$ cat src/rtl/delay_tester_pkg.sv
// Shared types and constants for the delay statistics block: state encoding,
// debug-select codes and the timer saturation value.
package delay_tester_pkg;

  localparam int DELAY_W_DEF = 20;

  typedef enum logic [1:0] {
    ST_EMPTY   = 2'b00,
    ST_ACCUM   = 2'b01,
    ST_PUBLISH = 2'b10
  } state_e;

  localparam logic [1:0] DBG_MIN  = 2'b00;
  localparam logic [1:0] DBG_MAX  = 2'b01;
  localparam logic [1:0] DBG_AVG  = 2'b10;
  localparam logic [1:0] DBG_LOST = 2'b11;

  // A timer that ran out of range reports all-ones; such samples are lost frames.
  localparam logic [DELAY_W_DEF-1:0] SAT_DELAY = {DELAY_W_DEF{1'b1}};

  localparam int HIST_BINS  = 8;
  localparam int HIST_CNT_W = 16;

  function automatic logic [19:0] dbg_pack(input logic [31:0] lost, input logic [31:0] cnt);
    return {lost[11:0], cnt[7:0]};
  endfunction

endpackage

$ cat src/rtl/delay_stats_if.sv
// Sample input and result output bundle of delay_stats.
interface delay_stats_if
  import delay_tester_pkg::*;
#(
  parameter int DELAY_W = DELAY_W_DEF,
  parameter int LOST_W  = 8
);
  logic               sample_valid;
  logic [DELAY_W-1:0] sample_delay;
  logic               sample_lost;
  logic               result_valid;
  logic [DELAY_W-1:0] min_delay;
  logic [DELAY_W-1:0] max_delay;
  logic [DELAY_W-1:0] avg_delay;
  logic [LOST_W-1:0]  lost_count;

  modport master (
    output sample_valid, sample_delay, sample_lost,
    input  result_valid, min_delay, max_delay, avg_delay, lost_count
  );

  modport slave (
    input  sample_valid, sample_delay, sample_lost,
    output result_valid, min_delay, max_delay, avg_delay, lost_count
  );
endinterface

$ cat src/rtl/delay_stats_hist.sv
// delay_hist: eight saturating delay-bin counters with a registered read port.
// Only built into delay_stats when DELAY_STATS_HIST_EN is defined.
module delay_hist
  import delay_tester_pkg::*;
#(
  parameter int DELAY_W   = DELAY_W_DEF,
  parameter int BIN_SHIFT = 4
) (
  input  logic                  i_clk,
  input  logic                  i_reset,
  input  logic                  i_clear,
  input  logic                  i_valid,
  input  logic [DELAY_W-1:0]    i_delay,
  input  logic [2:0]            i_rd_addr,
  output logic [HIST_CNT_W-1:0] o_rd_data
);

  logic [HIST_CNT_W-1:0] r_bins [HIST_BINS];
  logic [HIST_CNT_W-1:0] r_rd_data;
  logic [DELAY_W-1:0]    w_high;
  logic [2:0]            w_bin;

  // Anything above the binned field overflows into the top bin.
  always_comb begin
    w_high = i_delay >> (BIN_SHIFT + 3);
    if (w_high != '0) begin
      w_bin = 3'd7;
    end else begin
      w_bin = i_delay[BIN_SHIFT+2:BIN_SHIFT];
    end
  end

  always_ff @(posedge i_clk) begin
    if (i_reset || i_clear) begin
      for (int b = 0; b < HIST_BINS; b++) begin
        r_bins[b] <= '0;
      end
      r_rd_data <= '0;
    end else begin
      if (i_valid && (r_bins[w_bin] != {HIST_CNT_W{1'b1}})) begin
        r_bins[w_bin] <= r_bins[w_bin] + 16'd1;
      end
      r_rd_data <= r_bins[i_rd_addr];
    end
  end

  assign o_rd_data = r_rd_data;

endmodule

$ cat src/rtl/delay_stats.sv
// Windowed min/max/average delay statistics with lost-frame counting.
// Optional histogram sub-block is enabled by defining DELAY_STATS_HIST_EN.
module delay_stats
  import delay_tester_pkg::*;
#(
  parameter int DELAY_W   = DELAY_W_DEF,
  parameter int WIN_LOG2  = 4,
  parameter int LOST_W    = 8,
  parameter int BIN_SHIFT = 4
) (
  input  logic          i_tx_clk,
  input  logic          i_reset,
  input  logic          i_clear,
  delay_stats_if.slave  bus,
  input  logic [1:0]    i_dbg_sel,
  output logic [19:0]   o_dbg_word,
  input  logic [2:0]    i_hist_rd_addr,
  output logic [15:0]   o_hist_rd_data
);

  localparam int SUM_W  = DELAY_W + WIN_LOG2;
  localparam int CNT_W  = WIN_LOG2 + 1;
  localparam int LSUM_W = LOST_W + 2;
  localparam logic [CNT_W-1:0]  WIN_N    = {1'b1, {WIN_LOG2{1'b0}}};
  localparam logic [LOST_W-1:0] LOST_MAX = {LOST_W{1'b1}};

  state_e              r_state;
  state_e              w_state_nxt;
  logic [DELAY_W-1:0]  r_wmin, r_wmax;
  logic [SUM_W-1:0]    r_wsum;
  logic [CNT_W-1:0]    r_wcnt;
  logic [LOST_W-1:0]   r_wlost;
  logic                r_res_valid;
  logic [DELAY_W-1:0]  r_min, r_max, r_avg;
  logic [LOST_W-1:0]   r_lost;

  logic                w_sat, w_good, w_publish;
  logic [1:0]          w_lost_inc;
  logic [DELAY_W-1:0]  w_base_min, w_base_max, w_nxt_min, w_nxt_max, w_nxt_avg;
  logic [SUM_W-1:0]    w_base_sum, w_nxt_sum, w_sum_shift;
  logic [CNT_W-1:0]    w_base_cnt, w_nxt_cnt;
  logic [LOST_W-1:0]   w_base_lost, w_nxt_lost;
  logic [LSUM_W-1:0]   w_lost_sum;
  logic [31:0]         w_min32, w_max32, w_avg32, w_lost32, w_cnt32;

  assign w_sat      = bus.sample_valid & (&bus.sample_delay);
  assign w_good     = bus.sample_valid & ~w_sat;
  assign w_lost_inc = {1'b0, bus.sample_lost} + {1'b0, w_sat};

  // Next window contents; the PUBLISH cycle starts from an empty window.
  always_comb begin
    if (r_state == ST_PUBLISH) begin
      w_base_min  = '0;
      w_base_max  = '0;
      w_base_sum  = '0;
      w_base_cnt  = '0;
      w_base_lost = '0;
    end else begin
      w_base_min  = r_wmin;
      w_base_max  = r_wmax;
      w_base_sum  = r_wsum;
      w_base_cnt  = r_wcnt;
      w_base_lost = r_wlost;
    end
    w_nxt_min = w_base_min;
    w_nxt_max = w_base_max;
    w_nxt_sum = w_base_sum;
    w_nxt_cnt = w_base_cnt;
    if (w_good) begin
      if (w_base_cnt == '0) begin
        w_nxt_min = bus.sample_delay;
        w_nxt_max = bus.sample_delay;
        w_nxt_sum = SUM_W'(bus.sample_delay);
        w_nxt_cnt = CNT_W'(1'b1);
      end else begin
        w_nxt_min = (bus.sample_delay < w_base_min) ? bus.sample_delay : w_base_min;
        w_nxt_max = (bus.sample_delay > w_base_max) ? bus.sample_delay : w_base_max;
        w_nxt_sum = w_base_sum + SUM_W'(bus.sample_delay);
        w_nxt_cnt = w_base_cnt + CNT_W'(1'b1);
      end
    end else begin
      w_nxt_cnt = w_base_cnt;
    end
    w_lost_sum = LSUM_W'(w_base_lost) + LSUM_W'(w_lost_inc);
    if (w_lost_sum > LSUM_W'(LOST_MAX)) begin
      w_nxt_lost = LOST_MAX;
    end else begin
      w_nxt_lost = w_lost_sum[LOST_W-1:0];
    end
    w_sum_shift = w_nxt_sum >> WIN_LOG2;
    w_nxt_avg   = w_sum_shift[DELAY_W-1:0];
  end

  // Results are captured on the final sample so result_valid lands in PUBLISH.
  always_comb begin
    w_state_nxt = r_state;
    w_publish   = 1'b0;
    case (r_state)
      ST_EMPTY: begin
        if (w_good) w_state_nxt = ST_ACCUM;
        else        w_state_nxt = ST_EMPTY;
      end
      ST_ACCUM: begin
        if (w_good && (w_nxt_cnt == WIN_N)) begin
          w_state_nxt = ST_PUBLISH;
          w_publish   = 1'b1;
        end else begin
          w_state_nxt = ST_ACCUM;
        end
      end
      ST_PUBLISH: begin
        if (w_good) w_state_nxt = ST_ACCUM;
        else        w_state_nxt = ST_EMPTY;
      end
      default: w_state_nxt = ST_EMPTY;
    endcase
  end

  always_ff @(posedge i_tx_clk) begin
    if (i_reset || i_clear) begin
      r_state <= ST_EMPTY;
    end else begin
      r_state <= w_state_nxt;
    end
  end

  always_ff @(posedge i_tx_clk) begin
    if (i_reset || i_clear) begin
      r_wmin      <= '0;
      r_wmax      <= '0;
      r_wsum      <= '0;
      r_wcnt      <= '0;
      r_wlost     <= '0;
      r_res_valid <= 1'b0;
      r_min       <= '0;
      r_max       <= '0;
      r_avg       <= '0;
      r_lost      <= '0;
    end else begin
      r_wmin      <= w_nxt_min;
      r_wmax      <= w_nxt_max;
      r_wsum      <= w_nxt_sum;
      r_wcnt      <= w_nxt_cnt;
      r_wlost     <= w_nxt_lost;
      r_res_valid <= w_publish;
      if (w_publish) begin
        r_min  <= w_nxt_min;
        r_max  <= w_nxt_max;
        r_avg  <= w_nxt_avg;
        r_lost <= w_nxt_lost;
      end
    end
  end

  assign bus.result_valid = r_res_valid;
  assign bus.min_delay    = r_min;
  assign bus.max_delay    = r_max;
  assign bus.avg_delay    = r_avg;
  assign bus.lost_count   = r_lost;

  assign w_min32  = 32'(r_min);
  assign w_max32  = 32'(r_max);
  assign w_avg32  = 32'(r_avg);
  assign w_lost32 = 32'(r_lost);
  assign w_cnt32  = 32'(r_wcnt);

  always_comb begin
    case (i_dbg_sel)
      DBG_MIN:  o_dbg_word = w_min32[19:0];
      DBG_MAX:  o_dbg_word = w_max32[19:0];
      DBG_AVG:  o_dbg_word = w_avg32[19:0];
      DBG_LOST: o_dbg_word = dbg_pack(w_lost32, w_cnt32);
      default:  o_dbg_word = 20'h00000;
    endcase
  end

`ifdef DELAY_STATS_HIST_EN
  delay_hist #(
    .DELAY_W   (DELAY_W),
    .BIN_SHIFT (BIN_SHIFT)
  ) u_hist (
    .i_clk     (i_tx_clk),
    .i_reset   (i_reset),
    .i_clear   (i_clear),
    .i_valid   (w_good),
    .i_delay   (bus.sample_delay),
    .i_rd_addr (i_hist_rd_addr),
    .o_rd_data (o_hist_rd_data)
  );
`else
  logic w_unused_hist;
  assign w_unused_hist  = ^{i_hist_rd_addr, (BIN_SHIFT > 0)};
  assign o_hist_rd_data = 16'h0000;
`endif

endmodule

$ cat src/flat_wrapper.sv
// flat-port wrapper written by rule: the top's interface ports become plain ports
module delay_stats_flat import delay_tester_pkg::*;
#(
  parameter int DELAY_W   = DELAY_W_DEF,
  parameter int WIN_LOG2  = 4,
  parameter int LOST_W    = 8,
  parameter int BIN_SHIFT = 4
)
  (i_tx_clk, i_reset, i_clear, i_dbg_sel, o_dbg_word, i_hist_rd_addr, o_hist_rd_data, bus_sample_valid, bus_sample_delay, bus_sample_lost, bus_result_valid, bus_min_delay, bus_max_delay, bus_avg_delay, bus_lost_count);
  delay_stats_if #(.DELAY_W(DELAY_W), .LOST_W(LOST_W)) bus_i ();
  input  logic i_tx_clk;
  input  logic i_reset;
  input  logic i_clear;
  input  logic [1:0] i_dbg_sel;
  output logic [19:0] o_dbg_word;
  input  logic [2:0] i_hist_rd_addr;
  output logic [15:0] o_hist_rd_data;
  input wire logic [$bits(bus_i.sample_valid)-1:0] bus_sample_valid;
  input wire logic [$bits(bus_i.sample_delay)-1:0] bus_sample_delay;
  input wire logic [$bits(bus_i.sample_lost)-1:0] bus_sample_lost;
  output wire logic [$bits(bus_i.result_valid)-1:0] bus_result_valid;
  output wire logic [$bits(bus_i.min_delay)-1:0] bus_min_delay;
  output wire logic [$bits(bus_i.max_delay)-1:0] bus_max_delay;
  output wire logic [$bits(bus_i.avg_delay)-1:0] bus_avg_delay;
  output wire logic [$bits(bus_i.lost_count)-1:0] bus_lost_count;
  assign bus_i.sample_valid = bus_sample_valid;
  assign bus_i.sample_delay = bus_sample_delay;
  assign bus_i.sample_lost = bus_sample_lost;
  assign bus_result_valid = bus_i.result_valid;
  assign bus_min_delay = bus_i.min_delay;
  assign bus_max_delay = bus_i.max_delay;
  assign bus_avg_delay = bus_i.avg_delay;
  assign bus_lost_count = bus_i.lost_count;
  delay_stats #(.DELAY_W(DELAY_W), .WIN_LOG2(WIN_LOG2), .LOST_W(LOST_W), .BIN_SHIFT(BIN_SHIFT)) u_core (.i_tx_clk(i_tx_clk), .i_reset(i_reset), .i_clear(i_clear), .bus(bus_i), .i_dbg_sel(i_dbg_sel), .o_dbg_word(o_dbg_word), .i_hist_rd_addr(i_hist_rd_addr), .o_hist_rd_data(o_hist_rd_data));
endmodule
$ cat config.mk
export PLATFORM = ihp-sg13g2
export DESIGN_NAME = delay_stats_flat
export DESIGN_NICKNAME = d
export VERILOG_FILES = /design/src/rtl/delay_tester_pkg.sv /design/src/rtl/delay_stats_if.sv /design/src/rtl/delay_stats_hist.sv /design/src/rtl/delay_stats.sv /design/src/flat_wrapper.sv
export SDC_FILE = /design/constraint.sdc
export NUM_CORES = 1
export LEC_CHECK = 0
export ABC_AREA = 1
export BUFFER_PORTS_ARGS = -buffer_cell sg13g2_buf_2
export CAP_MARGIN = 20
export CELL_PAD_IN_SITES_DETAIL_PLACEMENT = 0
export CELL_PAD_IN_SITES_GLOBAL_PLACEMENT = 1
export CORE_UTILIZATION = 40
export CTS_CLUSTER_SIZE = 4
export DETAILED_ROUTE_END_ITERATION = 12
export GPL_ROUTABILITY_DRIVEN = 0
export PLACE_DENSITY_LB_ADDON = 0.1
export SYNTH_ARGS = -nofsm -noshare
export SYNTH_HDL_FRONTEND = slang
export SYNTH_SLANG_ARGS = --single-unit
$ cat constraint.sdc
create_clock -name i_tx_clk -period 6.1 [get_ports i_tx_clk]
set_input_delay 1.22 -clock i_tx_clk [delete_from_list [all_inputs] [get_ports i_tx_clk]]
set_output_delay 1.22 -clock i_tx_clk [all_outputs]
set_load 0.02 [all_outputs]
==> flow_summary.ini, run 1 <==
[critical_path]
crit_slowest_cell = nand3b_1
critPathLaunchType = input pin
reg2reg_depth = 29
startpoint = bus_sample_delay[19]
worst_setup_path_end_kind = flip-flop
path_max_fanout = 8
cp_data_arrival_time_ns = 3.75
worstReg2RegStart = u_core.r_state[0]$_SDFF_PP0_
required_ns = 6.34
max_stage_delay_ns = 0.22
rr_endpoint = u_core.bus.avg_delay[14]$_SDFFE_PP0P_
worstSetupPathType = in2reg
r2r_setup_slack_ns = 2.89
cp-endpoint = u_core.bus.max_delay[18]$_SDFFE_PP0P_
path_cells = buf_2 > inv_1 > nor2_1 > nor3_1 > nand2_1 > a21oi_1 > nand3b_1 > nand3b_1 > nor4_2 > nand2_1 > nor3_1 > inv_1 > a21oi_1 > nand3b_1 > o21ai_1 > nand2_1 > buf_1 > buf_1 > buf_1 > nand2_1 > o21ai_1 > a21oi_1
cp_common_cell = nand2_1

[clocking]
clkSinkCount = 148
cts_root_buffer = buf_8
cts_buffer_depth = 3
cts_tree = built
htree_num_levels = 5
cts-buffers-inserted = 49
clk_latency_ns = 0.38
postCtsSetupRepairBufs = 0
cts_hold_buf = 0
cts.repair.resized = 0
clk_pin_slew_worst_paths_ns = 0.03

[run]
drv_cap = 0

[timing]
worst_slack_ns = 2.60
drv_fanout = 1
fin_crit_sh_pct = 57.5
max_freq_mhz = 285
setup_viol = 0
drv_slew = 0
worst_slew_pin_slew_ns = 0.437
finalSetupTns_ns = 0
period_needed_ns = 3.50
rsz0062_at_grt = false
finalHoldViolCount = 0
slew_headroom_pct = 82.6
fin_worst_skew_ns = 0.0108

[cells_and_area]
fillers = 2456
final_cells = 1543
areaGrowthSynthToFinish_pct = 21.3
nets = 1563
finalInstanceArea_um2 = 19700
drive_above_1_share_pct = 12.8
diodes = 0

[status]
violations = fanout limit
outcome = finished with violations

[placement]
portBuffers = 115
placed_area_um2 = 18100
dp.cells = 1482
dpl.hpwl_um = 33200
post-place-ws_ns = 2.28

[power]
leakagePower_nw = 1310
powerDensity_nw_per_um2 = 136
ir_drop_mv = 3.65

[synth]
syn_area_per_cell_um2 = 13.5
yosys.area.top_type = dfrbpq_1
netlist_instances = 1208
ys_warn_count = 1
yosys-top-cells-area = dfrbpq_1 45%, nand2_1 9.0%, o21ai_1 7.5%
synth-seq-cells = 148
synthFlopType = dfrbpq_1
ys_types = 33
syn_area_um2 = 16300
seq_area_frac_synth_pct = 44.6
synth.top_cell.area_share_pct = 44.6

[routing]
drt_wl_total_um = 40700
drc_errors = 0
drtPass1Iterations = 5
vias = 8392
drt_iter0_markers = 485
ant_nets = 0
routed_via_density = 5.44
drt-wirelength-per-cell_um = 26.4

[floorplanning]
die-area_um2 = 56000
ios = 135
placementRows = 52
start_util_pct = 41.1
die_height_um = 237
coreArea_um2 = 39500
die_w_um = 237
nWellTaps = 0

[hold_path]
min_path_type = reg2reg

[global_routing]
grt_overflow_total = 0
grt_max_degree = 17
grt_usage_pct = 9.70
antenna_found_initial = 0
grt_pass1_wl_um = 60700
grt_pass1_vias = 8494
## per-stage QoR
step	total power, mW	hold WS [ns]	utilization, %
2_1_floorplan	1.49	0.297	-
3_3_place_gp	1.54	0.324	45.9
3_5_place_dp	1.55	0.330	45.9
4_1_cts	2.69	0.338	49.9
5_1_grt	2.76	0.348	49.9
6_report	2.68	0.336	49.9
## how the worst min path moves through the flow
stage,endpoint,startpoint,cells past startpoint
finish,u_core.r_wsum[1]$_SDFF_PP0_,u_core.r_wsum[1]$_SDFF_PP0_,2
global route,u_core.r_wsum[1]$_SDFF_PP0_,u_core.r_wsum[1]$_SDFF_PP0_,2
CTS,u_core.r_wsum[1]$_SDFF_PP0_,u_core.r_wsum[1]$_SDFF_PP0_,2
detailed placement,u_core.r_wsum[3]$_SDFF_PP0_,u_core.r_wsum[3]$_SDFF_PP0_,2
global placement,u_core.r_wsum[3]$_SDFF_PP0_,u_core.r_wsum[3]$_SDFF_PP0_,2
floorplan,u_core.r_wsum[1]$_SDFF_PP0_,u_core.r_wsum[1]$_SDFF_PP0_,2
## cell type report
type	instances	area, um^2	area share, %
multi-input cells	840	7300	37.0
clock inverters	12	65.3	0.331
inverters	123	689	3.50
tie cells	164	1190	6.04
flip-flops and latches	148	7250	36.8
clock buffers	49	1500	7.63
repair buffers	207	1710	8.68
## worst max-delay path: cells and delay by family
kind	cells	cell delay, ns
and+or+nand+nor	11	1.29
buffers and inverters	6	0.81
AOI/OAI and AO/OA	5	0.44
## registers in the layout (all words and copies together), names as in the netlist
signal                   flops
u_core.bus.lost_count        8
u_core.r_wmin               20
u_core.r_state               2
u_core.bus.avg_delay        20
u_core.bus.result_valid      1
u_core.r_wmax               20
u_core.r_wsum               24
u_core.r_wcnt                5
u_core.bus.max_delay        20
u_core.r_wlost               8
u_core.bus.min_delay        20
## cells in the final DEF, fill, tap and decap left out, drive strengths merged
cell type  instances
a21o               4
a21oi            122
a221oi             6
a22oi             47
and2               6
and3               1
buf              256
dfrbpq           148
inv              135
nand2            223
nand2b             6
nand3             52
nand3b             8
nand4              5
nor2             163
nor2b             22
nor3              17
nor4               8
o21ai            134
or2                1
tiehi            148
tielo             16
xnor2             12
xor2               3
## power by group
| group | switching (mW) | total [mW] | internal (mW) |
|---|---|---|---|
| clock | 0.354 | 1.14 | 0.783 |
| sequential | 0.00411 | 1.34 | 1.34 |
| combinational | 0.141 | 0.195 | 0.0530 |
## kinds of logic (layout without fill, tap and decap cells)
logic type	Yosys count	in the layout	synth area share [%]
DFF	148	148	44.6
and+or+nand+nor	512	512	25.2
xor gates and xnor gates	15	15	1.34
AOI/OAI and AO/OA	313	313	18.3
buffers and inverters	218	391	10.4
other	2	164	0.0893
## synthesized netlist by cell type (7+ instances only)
cell,number
nand2_1,201
nor2_1,162
dfrbpq_1,148
o21ai_1,134
a21oi_1,120
inv_1,116
buf_1,54
nand3_1,52
a22oi_1,47
nand2_2,22
nor2b_1,22
buf_2,21
nor3_1,17
buf_8,14
xnor2_1,12
nand3b_1,8
nor4_1,7
## per-layer routing
| metal | up-vias | track usage [%] | routed length, um |
|---|---|---|---|
| Metal4 | 2 | 0 | 1150 |
| Metal1 | 4563 | - | - |
| Metal3 | 178 | 17.8 | 20700 |
| Metal2 | 3649 | 21.3 | 18900 |
| Metal5 | - | 0 | 25 |
Power figures use the tool's default switching activity.
==> inputs of run 2 (changes only) <==
==> constraint.sdc (replaced) <==
create_clock -name i_tx_clk -period 3.1 [get_ports i_tx_clk]
set_input_delay 0.62 -clock i_tx_clk [delete_from_list [all_inputs] [get_ports i_tx_clk]]
set_output_delay 0.62 -clock i_tx_clk [all_outputs]
set_load 0.02 [all_outputs]
==> run 2 against run 1 <==
The flow still finishes with violations (fanout limit). Non-clock buffer count up 18. Worst hold slack worse by 0.0074 ns. Die area unchanged. Cell area up 1.1%. First-iteration DRC count down 8.2%. Register-to-register slack worse by 2.6 ns. Global-route usage about the same. Highest routed layer unchanged. Sequential share of layout area down 0.40 points. Final cell count up 1.2%. Routed wire length up 0.52%.
==> flow_summary.ini, run 2 (synthesis gave the netlist of run 1 again) <==
[power]
powerDensity_nw_per_um2 = 265
p_switching_mw = 0.988
p_int_mw = 4.29
clkPwrFrac_pct = 42.5
total_power_mw = 5.28
switching_share_pct = 18.7
ir_drop_mv = 7.85
pwr-share-seq_pct = 50.1
p_comb_share_pct = 7.4
leakagePower_nw = 1300

[routing]
drt_wl_total_um = 40900
routed-wl-metal3_um = 20900
drt-wirelength-per-cell_um = 26.2
wl_metal4_um = 783
vias = 8393
wl_metal2_um = 19100
drc_errors = 0
routed_via_density = 5.38
ant_nets = 0
drtPass1Iterations = 5
drt_iter0_markers = 445

[floorplanning]
die-area_um2 = 56000
placementRows = 52
nWellTaps = 0
ios = 135
die_w_um = 237
start_util_pct = 41.1
coreArea_um2 = 39500
die_height_um = 237

[critical_path]
max_stage_delay_ns = 0.22
crit_slowest_cell = nand3b_1
worst_setup_path_end_kind = flip-flop
required_ns = 3.34
path_cells = inv_4 > nand2_2 > buf_4 > inv_4 > buf_1 > nor2_1 > inv_1 > a22oi_1 > nand3b_1 > nand3b_1 > nor4_2 > nand2_1 > nor3_1 > inv_1 > a21oi_1 > nand3b_1 > o21ai_1 > nand2_2 > buf_1 > nor2_1 > a21oi_1 > a21oi_1
cp_data_arrival_time_ns = 3.08
critPathLaunchType = flip-flop
path_max_fanout = 8
worstSetupPathType = reg2reg

[cells_and_area]
areaGrowthSynthToFinish_pct = 22.6
fin_util_pct = 50.4
nets = 1581
final_cell_mix = 200 x nand2_1, 162 x nor2_1, 148 x dfrbpq_1, 148 x tiehi, 134 x o21ai_1
largest-register = u_core.r_wsum
diodes = 0
largest_register_ffs = 24
final_common_cell = nand2_1
drive_above_1_share_pct = 14.0

[global_routing]
grt_usage_pct = 9.70
grt_pass1_vias = 8594
grt_pass1_wl_um = 60900
grt_max_degree = 17
grt_overflow_total = 0
antenna_found_initial = 0

[clocking]
cts_buffer_depth = 3
cts_tree = built
clk_pin_slew_worst_paths_ns = 0.03
cts-buffers-inserted = 49
htree_num_levels = 5
clk_latency_ns = 0.37
clkSinkCount = 148
cts_root_buffer = buf_8

[timing]
fin_crit_sh_pct = 91.7
fin_worst_skew_ns = 0.00520
rsz0062_at_grt = false
drv_fanout = 1
finalHoldViolCount = 0
slew_headroom_pct = 82.8
worst_slew_pin_slew_ns = 0.432
setup_viol = 0
finalSetupTns_ns = 0
max_freq_mhz = 352
drv_slew = 0
period_needed_ns = 2.84

[hold_path]
min_path_type = reg2reg

[status]
violations = fanout limit
outcome = finished with violations

[run]
drv_cap = 0

[placement]
portBuffers = 115
dpl.hpwl_um = 33900
==> run 2: layer usage <==
layer | GRT usage, % | up-vias | share of wire, %
Metal1 | - | 4595 | -
Metal5 | 0 | - | 0.13
Metal4 | 0 | 6 | 1.9
Metal2 | 20.9 | 3684 | 47
Metal3 | 18.1 | 108 | 51
==> run 2: path summary, 6_finish.rpt <==
path                           startpoint                                   end  slack [ns]  depth (start not counted)
max          u_core.r_state[0]$_SDFF_PP0_  u_core.bus.max_delay[4]$_SDFFE_PP0P_        0.26                         22
min           u_core.r_wcnt[2]$_SDFF_PP0_           u_core.r_wcnt[2]$_SDFF_PP0_        0.33                          2
min reg2reg   u_core.r_wcnt[2]$_SDFF_PP0_           u_core.r_wcnt[2]$_SDFF_PP0_        0.33                          2
max reg2reg  u_core.r_state[0]$_SDFF_PP0_  u_core.bus.max_delay[4]$_SDFFE_PP0P_        0.26                         22
==> run 2: what timing repair did <==
action	4_1_cts	5_1_grt
resized for setup	0	3
setup buffers	0	2
hold buffers	0	0
endpoints found under the setup margin	0	13
==> run 2: worst max-delay path, delay by kind of cell, from the launching register on <==
kind	cells	cell delay, ns
AO/OA/AOI/OAI	5	0.56
buffers and inverters	7	0.67
flip-flops	1	0.19
AND/OR/NAND/NOR	10	1.29
==> run 2: final cells by class <==
| type | instances | area (um^2) |
|---|---|---|
| Timing Repair Buffer | 225 | 1920 |
| Multi-Input combinational cell | 840 | 7300 |
| Fill cell | 2453 | 19600 |
| Clock inverter | 12 | 65.3 |
| Clock buffer | 49 | 1500 |
| Sequential cell | 148 | 7250 |
| Tie cell | 164 | 1190 |
| Inverter | 123 | 689 |
==> run 2: power groups by stage <==
stage	Clock [mW]	Combinational (mW)	Sequential [mW]
final	2.24	0.391	2.64
after detailed placement	0	0.385	2.66
after floorplan	0	0.275	2.66
after global placement	0	0.383	2.66
after CTS	2.26	0.386	2.64
after global routing	2.35	0.443	2.64
==> run 2: metrics by stage <==
stage	hold slack [ns]	cells	setup WS (ns)	cell area (um^2)
6_report	0.329	1561	0.259	19900
5_1_grt	0.354	1561	0.0171	19900
4_1_cts	0.329	1559	0.185	19900
3_5_place_dp	0.321	1498	0.126	18300
3_3_place_gp	0.321	1498	0.164	18300
2_1_floorplan	0.297	1370	0.641	17400
==> inputs of run 3 (changes only) <==
--- a/config.mk
+++ b/config.mk
@@ -15,6 +15,7 @@
 export DETAILED_ROUTE_END_ITERATION = 12
 export GPL_ROUTABILITY_DRIVEN = 0
 export PLACE_DENSITY_LB_ADDON = 0.1
+export RECOVER_POWER = 50
 export SYNTH_ARGS = -nofsm -noshare
 export SYNTH_HDL_FRONTEND = slang
 export SYNTH_SLANG_ARGS = --single-unit
==> run 3 against run 2 <==
Worst hold slack about the same. Sequential share of layout area increased by 0.31 points. Count of clock-buffer cells in the layout did not move. Clock skew grew 0.0019 ns. Critical path depth unchanged. The flow still finishes with violations (fanout limit).
==> flow_summary.ini, run 3 (synthesis gave the netlist of run 1 again) <==
[status]
outcome = finished with violations
violations = fanout limit

[timing]
fin_crit_sh_pct = 91.5
fin_worst_skew_ns = 0.00706
worst_hold_slack_ns = 0.328
drv_slew = 0
period_needed_ns = 2.84
drv_fanout = 1
worst_slew_pin_slew_ns = 0.433
setup_viol = 0
finalSetupTns_ns = 0
worst_slack_ns = 0.264
slew_headroom_pct = 82.7
max_freq_mhz = 353
finalHoldViolCount = 0
rsz0062_at_grt = false

[clocking]
cts_tree = built
htree_num_levels = 5
clkSinkCount = 148
clk_pin_slew_worst_paths_ns = 0.03
clk_latency_ns = 0.37
cts_root_buffer = buf_8
cts_hold_buf = 0
cts-buffers-inserted = 49
cts_buffer_depth = 3

[floorplanning]
nWellTaps = 0
die_w_um = 237
start_util_pct = 41.1
die_height_um = 237
die-area_um2 = 56000
coreArea_um2 = 39500
placementRows = 52
ios = 135

[critical_path]
startpoint = u_core.r_state[0]$_SDFF_PP0_
critPathBufInv = 7
cp.depth = 22
worst_setup_path_end_kind = flip-flop
rr_endpoint = u_core.bus.max_delay[4]$_SDFFE_PP0P_
worstSetupPathType = reg2reg
cp-endpoint = u_core.bus.max_delay[4]$_SDFFE_PP0P_
crit_family = simple AND/OR/NAND/NOR gates
path_max_fanout = 8
path_cells = inv_4 > nand2_2 > buf_4 > inv_4 > buf_1 > nor2_1 > inv_1 > a22oi_1 > nand3b_1 > nand3b_1 > nor4_2 > nand2_1 > nor3_1 > inv_1 > a21oi_1 > nand3b_1 > o21ai_1 > nand2_2 > buf_1 > nor2_1 > a21oi_1 > a21oi_1
cp_data_arrival_time_ns = 3.07
r2r_setup_slack_ns = 0.26
crit_slowest_cell = nand3b_1
critPathLaunchType = flip-flop
reg2reg_depth = 22
max_stage_delay_ns = 0.22
required_ns = 3.34
worstReg2RegStart = u_core.r_state[0]$_SDFF_PP0_

[global_routing]
grt_overflow_total = 0
grt_max_degree = 17
grt_usage_pct = 9.70
antenna_found_initial = 0
grt_pass1_vias = 8594
grt_pass1_wl_um = 60900

[hold_path]
min_path_type = reg2reg

[placement]
placed_area_um2 = 18300
portBuffers = 115
post-place-ws_ns = 0.126
dpl.hpwl_um = 33900

[routing]
ant_nets = 0
drt_iter0_markers = 376
routed_via_density = 5.35
drt-wirelength-per-cell_um = 26.2
drtPass1Iterations = 5
drt_wl_total_um = 40900
drc_errors = 0
vias = 8358

[power]
powerDensity_nw_per_um2 = 267
ir_drop_mv = 7.82
total_power_mw = 5.28
leakagePower_nw = 1300

[cells_and_area]
final_common_cell = nand2_1
areaGrowthSynthToFinish_pct = 21.5
drive_above_1_share_pct = 8.01
largest-register = u_core.r_wsum
finalInstanceArea_um2 = 19800
nets = 1581
largest_register_ffs = 24
diodes = 0
final_cell_mix = 201 x nand2_1, 183 x buf_1, 162 x nor2_1, 148 x dfrbpq_1, 148 x tiehi

[run]
drv_cap = 0
run 3: cell count changes in the layout (fill, tap and decap cells not counted):
cell / change
nand2_1: +1
buf_2: -92
buf_1: +92
nand2_2: -1
run 3: tightest hold or removal path, stage by stage, from the launching register on:
cell,delay [ns]
dfrbpq_1,0.18
nand2_1,0.06
a21oi_1,0.06
run 3: worst min-delay path by stage:
stage                                 from  cells after the start                     endpoint
2_1_floorplan  u_core.r_wsum[1]$_SDFF_PP0_                      2  u_core.r_wsum[1]$_SDFF_PP0_
3_3_place_gp   u_core.r_wsum[0]$_SDFF_PP0_                      2  u_core.r_wsum[0]$_SDFF_PP0_
3_5_place_dp   u_core.r_wcnt[2]$_SDFF_PP0_                      2  u_core.r_wcnt[2]$_SDFF_PP0_
4_1_cts        u_core.r_wcnt[2]$_SDFF_PP0_                      2  u_core.r_wcnt[2]$_SDFF_PP0_
5_1_grt        u_core.r_wsum[1]$_SDFF_PP0_                      2  u_core.r_wsum[1]$_SDFF_PP0_
6_report       u_core.r_wcnt[2]$_SDFF_PP0_                      2  u_core.r_wcnt[2]$_SDFF_PP0_
run 3: power breakdown:
| part | internal, mW | switching, mW |
|---|---|---|
| Clock | 1.54 | 0.703 |
| Combinational | 0.111 | 0.278 |
| Sequential | 2.64 | 0.00778 |
run 3: layout make-up:
class | count | area [um^2]
repair buffers | 225 | 1750
multi-input cells | 840 | 7300
fillers | 2490 | 19800
inverters | 123 | 689
clock inverters | 12 | 65.3
tie cells | 164 | 1190
flip-flops and latches | 148 | 7250
clock buffers | 49 | 1500
run 3: layer usage:
layer   routed length (um)  track usage [%]
Metal5                  23                0
Metal4                 661                0
Metal3               21000             18.1
Metal2               19200             20.9
run 3: metrics by stage:
step | util [%] | instances
after global routing | 50.0 | 1561
after detailed placement | 46.3 | 1498
after global placement | 46.3 | 1498
after CTS | 50.3 | 1559
after floorplan | - | 1370
final | 50.0 | 1561
run 3: timing repair:
action | CTS | global route
setup buffers | 0 | 2
hold endpoints to repair | 0 | 0
endpoints found under the setup margin | 0 | 13
gates resized for setup | 0 | 3
